[src/rtl/distortion_scheduler_if.sv]
// Stereo sample/parameter bus for the distortion scheduler.
// The master drives samples and parameter loads; the slave returns processed samples and status.
interface distortion_scheduler_if;
  logic                sampleValid;
  logic signed [15:0]  leftSampleIn;
  logic signed [15:0]  rightSampleIn;
  logic                paramLoad;
  logic signed [15:0]  gainIn;
  logic signed [31:0]  thresholdIn;
  logic [1:0]          modeIn;
  logic signed [15:0]  leftSampleOut;
  logic signed [15:0]  rightSampleOut;
  logic                outValid;
  logic                busy;
  logic                overrun;
  logic signed [15:0]  activeGain;

  modport master (
    output sampleValid, leftSampleIn, rightSampleIn, paramLoad, gainIn, thresholdIn, modeIn,
    input  leftSampleOut, rightSampleOut, outValid, busy, overrun, activeGain
  );

  modport slave (
    input  sampleValid, leftSampleIn, rightSampleIn, paramLoad, gainIn, thresholdIn, modeIn,
    output leftSampleOut, rightSampleOut, outValid, busy, overrun, activeGain
  );
endinterface

[src/rtl/distortion_scheduler.sv]
// Four-cycle stereo gain/clip/rectify scheduler sharing one signed multiplier between channels.
// Parameters are captured into shadow registers and committed only when a sample is accepted.
module distortion_scheduler #(
  parameter int GAIN_STEP = 4,
  parameter int MAX_GAIN  = 128
) (
  input logic                  clk,
  input logic                  reset,
  distortion_scheduler_if.slave bus
);

  typedef enum logic [1:0] {IDLE, MUL_L, MUL_R, OUT} state_t;

  localparam logic signed [15:0] MAX_G   = 16'(MAX_GAIN);
  localparam logic signed [16:0] STEP    = 17'(GAIN_STEP);
  localparam logic signed [31:0] THR_MAX = 32'sd32767;

  state_t             state_reg;
  logic signed [15:0] samp_reg [2];
  logic signed [31:0] prod_reg [2];
  logic signed [15:0] out_reg  [2];
  logic signed [15:0] shaped   [2];
  logic               out_valid_reg;
  logic               overrun_reg;

  logic signed [15:0] shadow_gain_reg, active_gain_reg;
  logic signed [31:0] shadow_thr_reg, thr_reg;
  logic [1:0]         shadow_mode_reg, mode_reg;

  logic signed [15:0] shadow_gain_next;
  logic signed [31:0] shadow_thr_next;
  logic [1:0]         shadow_mode_next;
  logic signed [15:0] active_gain_next;
  logic signed [16:0] act_ext, tgt_ext, gain_up, gain_dn;
  logic signed [15:0] mul_a;
  logic signed [31:0] mul_p;
  logic signed [31:0] thr_sat;

  // A load on the same edge as a strobe must be visible to that sample, so commit uses the _next values.
  always_comb begin
    shadow_gain_next = shadow_gain_reg;
    shadow_thr_next  = shadow_thr_reg;
    shadow_mode_next = shadow_mode_reg;
    if (bus.paramLoad) begin
      if (bus.gainIn < 16'sd0)
        shadow_gain_next = '0;
      else if (bus.gainIn > MAX_G)
        shadow_gain_next = MAX_G;
      else
        shadow_gain_next = bus.gainIn;
      shadow_thr_next  = (bus.thresholdIn < 32'sd0) ? '0 : bus.thresholdIn;
      shadow_mode_next = bus.modeIn;
    end
  end

  // Ramp one step toward the target in either direction, landing exactly on it.
  always_comb begin
    act_ext = {active_gain_reg[15], active_gain_reg};
    tgt_ext = {shadow_gain_next[15], shadow_gain_next};
    gain_up = act_ext + STEP;
    gain_dn = act_ext - STEP;
    active_gain_next = active_gain_reg;
    if (act_ext < tgt_ext)
      active_gain_next = (gain_up > tgt_ext) ? shadow_gain_next : gain_up[15:0];
    else if (act_ext > tgt_ext)
      active_gain_next = (gain_dn < tgt_ext) ? shadow_gain_next : gain_dn[15:0];
  end

  always_comb begin
    mul_a   = (state_reg == MUL_L) ? samp_reg[0] : samp_reg[1];
    mul_p   = 32'(mul_a) * 32'(active_gain_reg);
    thr_sat = (thr_reg > THR_MAX) ? THR_MAX : thr_reg;
  end

  function automatic logic signed [15:0] shape(
    input logic [1:0]         mode,
    input logic signed [15:0] x,
    input logic signed [31:0] p,
    input logic signed [31:0] thr
  );
    logic signed [31:0] neg_thr;
    neg_thr = -thr;
    shape   = x;
    case (mode)
      2'd0: shape = x;
      2'd2: shape = (x < 16'sd0) ? 16'sd0 : x;
      default: begin
        if (p > thr)
          shape = thr[15:0];
        else if (p < neg_thr)
          shape = neg_thr[15:0];
        else if (p > 32'sd32767)
          shape = 16'sh7fff;
        else if (p < -32'sd32768)
          shape = 16'sh8000;
        else
          shape = p[15:0];
      end
    endcase
  endfunction

  generate
    for (genvar gi = 0; gi < 2; gi++) begin : g_ch
      assign shaped[gi] = shape(mode_reg, samp_reg[gi], prod_reg[gi], thr_sat);
    end
  endgenerate

  always_ff @(posedge clk) begin
    if (reset) begin
      state_reg       <= IDLE;
      out_valid_reg   <= 1'b0;
      overrun_reg     <= 1'b0;
      shadow_gain_reg <= '0;
      active_gain_reg <= '0;
      shadow_thr_reg  <= THR_MAX;
      thr_reg         <= THR_MAX;
      shadow_mode_reg <= '0;
      mode_reg        <= '0;
      for (int i = 0; i < 2; i++) begin
        samp_reg[i] <= '0;
        prod_reg[i] <= '0;
        out_reg[i]  <= '0;
      end
    end else begin
      out_valid_reg   <= 1'b0;
      overrun_reg     <= 1'b0;
      shadow_gain_reg <= shadow_gain_next;
      shadow_thr_reg  <= shadow_thr_next;
      shadow_mode_reg <= shadow_mode_next;
      case (state_reg)
        IDLE: begin
          if (bus.sampleValid) begin
            samp_reg[0]     <= bus.leftSampleIn;
            samp_reg[1]     <= bus.rightSampleIn;
            active_gain_reg <= active_gain_next;
            thr_reg         <= shadow_thr_next;
            mode_reg        <= shadow_mode_next;
            state_reg       <= MUL_L;
          end
        end
        MUL_L: begin
          prod_reg[0] <= mul_p;
          overrun_reg <= bus.sampleValid;
          state_reg   <= MUL_R;
        end
        MUL_R: begin
          prod_reg[1] <= mul_p;
          overrun_reg <= bus.sampleValid;
          state_reg   <= OUT;
        end
        OUT: begin
          out_reg[0]    <= shaped[0];
          out_reg[1]    <= shaped[1];
          out_valid_reg <= 1'b1;
          overrun_reg   <= bus.sampleValid;
          state_reg     <= IDLE;
        end
        default: state_reg <= IDLE;
      endcase
    end
  end

  assign bus.leftSampleOut  = out_reg[0];
  assign bus.rightSampleOut = out_reg[1];
  assign bus.outValid       = out_valid_reg;
  assign bus.overrun        = overrun_reg;
  assign bus.busy           = (state_reg != IDLE);
  assign bus.activeGain     = active_gain_reg;

endmodule

[src/flat_wrapper.sv]
// flat-port wrapper written by rule: the top's interface ports become plain ports
module distortion_scheduler_flat 
#(
  parameter int GAIN_STEP = 4,
  parameter int MAX_GAIN  = 128
)
  (clk, reset, bus_sampleValid, bus_leftSampleIn, bus_rightSampleIn, bus_paramLoad, bus_gainIn, bus_thresholdIn, bus_modeIn, bus_leftSampleOut, bus_rightSampleOut, bus_outValid, bus_busy, bus_overrun, bus_activeGain);
  distortion_scheduler_if bus_i ();
  input logic clk;
  input logic reset;
  input wire logic [$bits(bus_i.sampleValid)-1:0] bus_sampleValid;
  input wire logic [$bits(bus_i.leftSampleIn)-1:0] bus_leftSampleIn;
  input wire logic [$bits(bus_i.rightSampleIn)-1:0] bus_rightSampleIn;
  input wire logic [$bits(bus_i.paramLoad)-1:0] bus_paramLoad;
  input wire logic [$bits(bus_i.gainIn)-1:0] bus_gainIn;
  input wire logic [$bits(bus_i.thresholdIn)-1:0] bus_thresholdIn;
  input wire logic [$bits(bus_i.modeIn)-1:0] bus_modeIn;
  output wire logic [$bits(bus_i.leftSampleOut)-1:0] bus_leftSampleOut;
  output wire logic [$bits(bus_i.rightSampleOut)-1:0] bus_rightSampleOut;
  output wire logic [$bits(bus_i.outValid)-1:0] bus_outValid;
  output wire logic [$bits(bus_i.busy)-1:0] bus_busy;
  output wire logic [$bits(bus_i.overrun)-1:0] bus_overrun;
  output wire logic [$bits(bus_i.activeGain)-1:0] bus_activeGain;
  assign bus_i.sampleValid = bus_sampleValid;
  assign bus_i.leftSampleIn = bus_leftSampleIn;
  assign bus_i.rightSampleIn = bus_rightSampleIn;
  assign bus_i.paramLoad = bus_paramLoad;
  assign bus_i.gainIn = bus_gainIn;
  assign bus_i.thresholdIn = bus_thresholdIn;
  assign bus_i.modeIn = bus_modeIn;
  assign bus_leftSampleOut = bus_i.leftSampleOut;
  assign bus_rightSampleOut = bus_i.rightSampleOut;
  assign bus_outValid = bus_i.outValid;
  assign bus_busy = bus_i.busy;
  assign bus_overrun = bus_i.overrun;
  assign bus_activeGain = bus_i.activeGain;
  distortion_scheduler #(.GAIN_STEP(GAIN_STEP), .MAX_GAIN(MAX_GAIN)) u_core (.clk(clk), .reset(reset), .bus(bus_i));
endmodule
[config.mk]
export PLATFORM = asap7
export DESIGN_NAME = distortion_scheduler_flat
export DESIGN_NICKNAME = d
export VERILOG_FILES = /design/src/rtl/distortion_scheduler_if.sv /design/src/rtl/distortion_scheduler.sv /design/src/flat_wrapper.sv
export SDC_FILE = /design/constraint.sdc
export NUM_CORES = 1
export LEC_CHECK = 0
export BUFFER_PORTS_ARGS = -buffer_cell BUFx4_ASAP7_75t_R
export CORE_ASPECT_RATIO = 0.75
export CORE_UTILIZATION = 53
export CORNER = TC
export CTS_CLUSTER_DIAMETER = 15
export DETAILED_ROUTE_END_ITERATION = 8
export PLACE_DENSITY = 0.75
export SLEW_MARGIN = 40
export SYNTH_ARGS = -nofsm -noshare
export SYNTH_HDL_FRONTEND = slang
export SYNTH_SLANG_ARGS = --single-unit
[constraint.sdc]
# times in ps, capacitances in fF
create_clock -name clk -period 991 [get_ports clk]
set_input_delay 0 -clock clk [delete_from_list [all_inputs] [get_ports clk]]
set_output_delay 0 -clock clk [all_outputs]
set_load 2 [all_outputs]
==> metrics.txt, run 1 <==
number of failing hold endpoints at the final stage=0; number of antenna cells inserted=0; multi-input gate area in the final layout=291 sq um; peak supply drop=0.00379 V; primary flip-flop cell chosen by synthesis mapping=DFFHQNx1; Register-to-Register Path Depth=27; share of final-layout standard cells stronger than drive strength 1=39.9%; endpoint with the worst hold slack=u_core.state_reg[0]$_SDFFE_PP0P_; Cell Count Post-Placement=3,657; Die X-Extent=33.8 um; number of cells on the worst hold path=5; count of yosys warnings during synthesis=1; Die Ht=25.9 um; maximum root-to-sink buffer count=3; final routed wire length divided by cell count=2.61 um; Antenna Violating Nets Remaining=0; required time of the worst setup path=1061 ps; sum of net half-perimeters after detailed placement=7770 um; sequential element share of the synthesized area=16.8%; flip-flop and latch count after synthesis=232; largest cells by area after synthesis=DFFHQNx1 (17%), FAx1 (12%), NOR2x1 (7.1%); top cells by instance count after synthesis=INVx1 (550), NOR2x1 (327), BUFx2 (249), DFFHQNx1 (232), FAx1 (231); Worst R2R End=u_core.prod_reg[0][58]$_DFFE_PP_; first drt pass iteration count=5; Worst Setup Start Kind=flip-flop; via count of the first global-routing pass=28,600; async set-or-reset flop fraction in the synthesized netlist=0%; period utilisation layout=96.4%; TritonCTS clock tree=done; final critical-path required period=956 ps; CTS Buf Count=15; critical path's largest stage delay=87 ps; post-synthesis cell type with the largest combined area=DFFHQNx1; count leader, synth=INVx1; via count=32,500; endpoint type of the worst setup path=flip-flop; DR vias/cell=8.15; clock latency of the later-clocked register in the worst-skew pair=93 ps; slew at the pin closest to its max-slew limit=189 ps; register cell area after layout=67.7 sq um; Total Die Area=874 sq um; Core ar.=754 sq um; worst hold slack=7.09 ps; fmax=1.05 GHz; number of H-tree levels=1; number of max-cap violations=0; Root Buffer Master=BUFx8; Top-Level Pins=137; number of nets produced by synthesis=3,794; non-filler instance count after layout=3,988; clock-pin slew of the registers on the worst-case setup and hold paths=17 ps; cells after synthesis=3,477; initial standard-cell utilization of the core=53.3%; count of different cell masters after synthesis=46; NumNets Final=4,075; kind of cell adding the most delay to the critical path=adder cells; number of flip-flops in the largest register=64; register-to-register path setup slack=35 ps; total power after layout=2980 uW; launch point of the worst reg-to-reg path=u_core.state_reg[1]$_SDFFE_PP0P_; Tot GR Track Use=13.9%; total wire length after detailed routing=10,400 um; launch instance of the worst min-delay path=bus_sampleValid; area share of the largest cell type after synthesis=16.8%; crit path kind=flip-flop to flip-flop; standard cell with the maximum stage delay on the critical path=FAx1; Fin Clk Skew=14.0 ps; run status=finished, final reports clean; clock tree sinks=232; Final Setup Violations=0; cell area after synthesis=402 sq um; pin count of the biggest net entering global routing=75; remaining max-slew budget at the tightest pin=40.8%; endpoint arrival time on the critical path=1025 ps; Buffers & Inverters on Critical Path=7; number of buffers added on ports=136; number of rows in the core area=88; Final Max Slew Viols=0; critical path fanouts, max=11; post-synthesis to final-layout area growth=10.0%; Post-route DRC=0; detailed router's first-iteration violation count=983; global-route wire length before repair=15,700 um; final-layout fill cell count=3,732; Congestion Overflow GR=0; path class of the lowest-slack min-delay path=input port to flip-flop; pwr/cell area=6740 nW/um^2; Mean Syn Cell Area=0.116 sq um; Static Leak=0.426 uW; global placer's final weighted congestion=0.642
cell families after synthesis:
family          share of synthesized area [%]
compound gates                           23.1
xor+xnor                                 9.65
fa+ha+maj                                14.4
buf+inv                                  11.0
flops                                    16.8
simple gates                             25.0
layout make-up:
type                       instances  share of cell area [%]
multi-input combinational       2432                    65.7
sequential                       232                    15.3
timing repair buffer             527                    10.6
inverter                         550                    5.45
tap                              221                    1.46
clock buffer                      20                    1.24
clock inverter                     6                   0.274
report_power, final:
group | total [uW] | internal [uW] | switching (uW)
logic | 2300 | 1070 | 1230
registers | 442 | 352 | 89.7
clock network | 236 | 123 | 113
total | 2980 | 1540 | 1440
how the worst max path moves through the flow:
stage | startpoint | endpoint | slack [ps] | cells past startpoint
CTS | u_core.state_reg[0]$_SDFFE_PP0P_ | u_core.prod_reg[0][62]$_DFFE_PP_ | 2 | 27
global route | u_core.state_reg[1]$_SDFFE_PP0P_ | u_core.prod_reg[0][58]$_DFFE_PP_ | -1 | 27
finish | u_core.state_reg[1]$_SDFFE_PP0P_ | u_core.prod_reg[0][58]$_DFFE_PP_ | 35 | 27
detailed placement | u_core.state_reg[1]$_SDFFE_PP0P_ | u_core.prod_reg[0][61]$_DFFE_PP_ | -15 | 22
floorplan | u_core.state_reg[1]$_SDFFE_PP0P_ | u_core.prod_reg[0][29]$_DFFE_PP_ | -78 | 28
global placement | u_core.state_reg[1]$_SDFFE_PP0P_ | u_core.prod_reg[0][61]$_DFFE_PP_ | -6 | 22
layout by cell type (no fill, tap or decap), types with 18 or more instances in the layout:
cell / Yosys / routed
INVx1: 550 / 547
NOR2x1: 327 / 326
BUFx2: 249 / 274
FAx1: 231 / 231
DFFHQNx1: 232 / 230
OA21x2: 182 / 182
XNOR2x2: 176 / 176
AO21x1: 154 / 147
BUFx4: 0 / 136
AND2x2: 135 / 135
OR3x1: 129 / 129
NAND2x1: 127 / 126
AND3x1: 111 / 111
OR2x2: 108 / 108
OA211x2: 108 / 108
BUFx3: 2 / 89
MAJx2: 81 / 81
OAI21x1: 69 / 69
XOR2x2: 66 / 66
AO221x1: 56 / 56
AOI21x1: 49 / 49
OR4x1: 40 / 40
OAI22x1: 35 / 35
AND4x1: 36 / 35
OR5x1: 34 / 34
AO22x1: 33 / 33
OA22x2: 22 / 22
AO32x1: 18 / 18
worst register-to-register path, stage delays in order, from the launching register on:
cell and delay, ps:
DFFHQNx2 75, BUFx3 27, INVx2 12, BUFx3 29, OR3x1 42, BUFx3 31
NAND2x1 29, OR2x2 31, XNOR2x2 35, XNOR2x2 31, NOR2x1 16, FAx1 48
INVx1 18, FAx1 41, INVx1 19, FAx1 41, INVx1 20, FAx1 87
XOR2x2 52, NAND2x1 14, OA21x2 20, AO221x1 32, OR4x1 39, OA21x2 31
OA21x2 32, OA21x2 26, XNOR2x2 32, AO31x2 22
routing by layer:
layer	vias to the layer above	global-route usage, %	wire, um
M7	-	0	0
M6	0	0	1
M5	6	1.24	155
M4	194	5.38	1790
M3	2945	26.1	4740
M2	17800	34.9	3710
M1	11600	-	-
what timing repair did:
action                     CTS  global route
hold endpoints to repair   121             4
setup endpoints to repair   21            32
pin swaps                    2            16
hold buffers               271             2
setup buffers                4            19
gates resized for setup      0            17
stage by stage:
step | setup TNS [ps] | worst slack, ps | area [sq um] | util [%]
after detailed placement | -127 | -15.1 | 411 | 54.5
after CTS | 0 | 2.29 | 438 | 58.0
final | 0 | 35.2 | 442 | 58.6
after floorplan | -2013 | -77.9 | 403 | -
after global routing | -3.44 | -1.24 | 442 | 58.6
after global placement | -27.6 | -5.67 | 410 | 54.4
No activity file was read; power rests on OpenSTA's default activity.
==> inputs of run 2 (changes only) <==
- REMOVE_ABC_BUFFERS: not set -> 1
==> run 2 against run 1 <==
Compared with the run above:
- via count fell by 1.1%
- critical path depth fell by 3
- non-clock buffer count fell by 25
- sequential cell count did not move
- count of clock-buffer cells in the layout fell by 1
- die area did not move
- sequential power fell by 2%
- cell count fell by 0.73%
- total power rose by 1.0%
- combinational power rose by 3%
- largest power group unchanged
- first-iteration DRC count fell by 5.1%
- worst setup slack got worse by 7.1 ps
==> metrics.txt, run 2 (synthesized netlist as in run 1, its figures left out) <==
run status=finished, final reports clean; launch instance of the worst min-delay path=bus_leftSampleIn[3]; pwr/cell area=6860 nW/um^2 (+1.9%); Core ar.=754 sq um (unchanged); number of H-tree levels=1 (unchanged); Buffers & Inverters on Critical Path=3 (-4); post-route worst setup slack=28.2 ps (-7.06 ps); DR vias/cell=8.12 (-0.37%); cells traversed along the worst timing path=INVx1, OA21x2, OR2x2, BUFx3, NOR2x1, XNOR2x2, XNOR2x2, FAx1, XOR2x2, XNOR2x2, XOR2x2, FAx1, BUFx3, AND2x2, AO32x1, OR5x1, OA31x2, OA211x2, OA21x2, AO211x2, NAND3x1, AND4x2, OA211x2, OR3x1; clock power share=7.0% (-0.9 points); final critical-path required period=963 ps (+7.06 ps); TritonCTS clock tree=done; Fin Clk Skew=8.66 ps (-5.31 ps); total wire length after detailed routing=9930 um (-4.6%); non-filler instance count after layout=3,959 (-0.73%); placement-stage worst setup slack=-21.4 ps (-6.37 ps); clock-pin slew of the registers on the worst-case setup and hold paths=19 ps (about the same); endpoint with the worst hold slack=u_core.samp_reg[0][3]$_SDFFCE_PN0P_; number of flip-flops in the largest register=64 (unchanged); maximum root-to-sink buffer count=3 (unchanged); launch point of the worst reg-to-reg path=u_core.state_reg[1]$_SDFFE_PP0P_; Post-route DRC=0 (unchanged); via count=32,100 (-1.1%); global-route wire length before repair=15,200 um (-3.2%); final routed wire length divided by cell count=2.51 um (-3.9%); critical path's largest stage delay=78 ps (-9 ps); period utilisation layout=97.2% (+0.71 points); initial standard-cell utilization of the core=53.3% (unchanged); total non-filler cell area in the finished layout=439 sq um (-0.85%); most used cell, CP=XNOR2x2; Root Buffer Master=BUFx8; Worst Setup Start Kind=flip-flop; crit path kind=flip-flop to flip-flop; number of buffers added on ports=136 (unchanged); Cell Count Post-Placement=3,658 (+0.027%); Worst R2R End=u_core.prod_reg[0][29]$_DFFE_PP_; Congestion Overflow GR=0 (unchanged); number of max-cap violations=0 (unchanged); NumNets Final=4,049 (-0.64%); Register-to-Register Path Depth=24 (-11%); cell-internal power=1570 uW (+1.4%); Final Setup Violations=0 (unchanged); clock tree sinks=232 (unchanged); Die Ht=25.9 um (unchanged); commonest non-fill, non-tap cell in the layout=INVx1; Antenna Violating Nets Remaining=0 (unchanged); sum of net half-perimeters after detailed placement=7550 um (-2.7%); endpoint arrival time on the critical path=1034 ps (+8 ps); pin count of the biggest net entering global routing=56 (-25%); switch share=48.0% (-0.18 points); Top-Level Pins=137 (unchanged); path class of the lowest-slack min-delay path=input port to flip-flop; CTS Buf Count=14 (-1); Static Leak=0.421 uW (-1.1%); worst hold slack=3.65 ps (-3.44 ps); detailed router's first-iteration violation count=933 (-5.1%); most used cells in the layout excluding fill and tap cells=INVx1 (548), NOR2x1 (327), BUFx2 (248); number of failing hold endpoints at the final stage=0 (unchanged); number of rows in the core area=88 (unchanged); total power after layout=3010 uW (+1.0%); clock latency of the later-clocked register in the worst-skew pair=88 ps (-5 ps); net switching power of the design=1440 uW (+0.61%); sequential fraction of design power=14.4% (-0.4 points); register-to-register path setup slack=28 ps (-7 ps); Tot GR Track Use=13.3% (-0.54 points); endpoint type of the worst setup path=flip-flop; Cell Area, Placed=410 sq um (-0.13%); share of final-layout standard cells stronger than drive strength 1=39.4% (-0.52 points); number of antenna cells inserted=0 (unchanged); remaining max-slew budget at the tightest pin=40.0% (-0.81 points); kind of cell adding the most delay to the critical path=compound AO/OA/AOI/OAI gates; fmax=1.04 GHz (-0.73%); peak supply drop=0.00411 V (+8.5%); standard cell with the maximum stage delay on the critical path=FAx1; required time of the worst setup path=1062 ps (about the same); relative contribution of combinational cells to total power=78.6% (+1.3 points); global placer's final weighted congestion=0.626 (-2.4%); critical path fanouts, max=16 (+5); first drt pass iteration count=7 (+2); Total Die Area=874 sq um (unchanged); number of cells on the worst hold path=5 (unchanged); slew at the pin closest to its max-slew limit=192 ps (+2.59 ps); via count of the first global-routing pass=28,200 (-1.3%); post-synthesis to final-layout area growth=9.08%; Die X-Extent=33.8 um (unchanged); Final Max Slew Viols=0 (unchanged)
==> run 2: tightest hold or removal path, stage by stage <==
cell and delay, ps:
BUFx2 13, BUFx4 21, BUFx2 16, OR3x1 13, OA211x2 23
==> run 2: worst max-delay path by stage <==
stage | start | endpoint | slack [ps] | depth (start not counted)
after CTS | u_core.state_reg[1]$_SDFFE_PP0P_ | u_core.prod_reg[0][29]$_DFFE_PP_ | 2 | 27
after floorplan | u_core.state_reg[0]$_SDFFE_PP0P_ | u_core.prod_reg[0][29]$_DFFE_PP_ | -262 | 24
after global placement | u_core.state_reg[1]$_SDFFE_PP0P_ | u_core.prod_reg[0][29]$_DFFE_PP_ | -9 | 22
after detailed placement | u_core.state_reg[1]$_SDFFE_PP0P_ | u_core.prod_reg[0][29]$_DFFE_PP_ | -21 | 23
final | u_core.state_reg[1]$_SDFFE_PP0P_ | u_core.prod_reg[0][29]$_DFFE_PP_ | 28 | 24
after global routing | u_core.state_reg[1]$_SDFFE_PP0P_ | u_core.prod_reg[0][58]$_DFFE_PP_ | -7 | 26
==> run 2: power by group through the flow <==
stage | registers (uW) | clock network [uW] | logic [uW]
2_1_floorplan | 467 | 0 | 1910
5_1_grt | 435 | 220 | 2460
3_3_place_gp | 440 | 0 | 2220
6_report | 433 | 211 | 2370
3_5_place_dp | 441 | 0 | 2240
4_1_cts | 431 | 211 | 2270
==> run 2: per-stage QoR <==
stage | TNS [ps] | util (%)
2_1_floorplan | -10320 | -
3_3_place_gp | -20.7 | 54.4
3_5_place_dp | -107 | 54.4
4_1_cts | 0 | 57.5
5_1_grt | -37.3 | 58.1
6_report | 0 | 58.1
==> run 2: timing repair <==
item                       CTS  global route
hold endpoints to repair   122             3
setup endpoints to repair    9            28
pin swaps                    3            28
hold buffers               243             3
resized for setup            0            17
setup buffers                4            21
cloned                       0             0
==> run 2: area by class of cell <==
type / instances / area, sq um
clock buffer: 19 / 4.93
clock inverter: 3 / 0.758
fill: 3738 / 316
inverter: 550 / 24.1
multi-input combinational: 2432 / 290
sequential: 232 / 67.7
tap: 221 / 6.44
timing repair buffer: 502 / 44.4
==> run 2: layer usage <==
metal	global-route usage, %	routed length, um	up-vias
M7	0	0	-
M5	1.40	166	2
M1	-	-	11500
M6	0	2	0
M3	24.7	4480	2799
M4	4.10	1600	182
M2	34.8	3680	17600
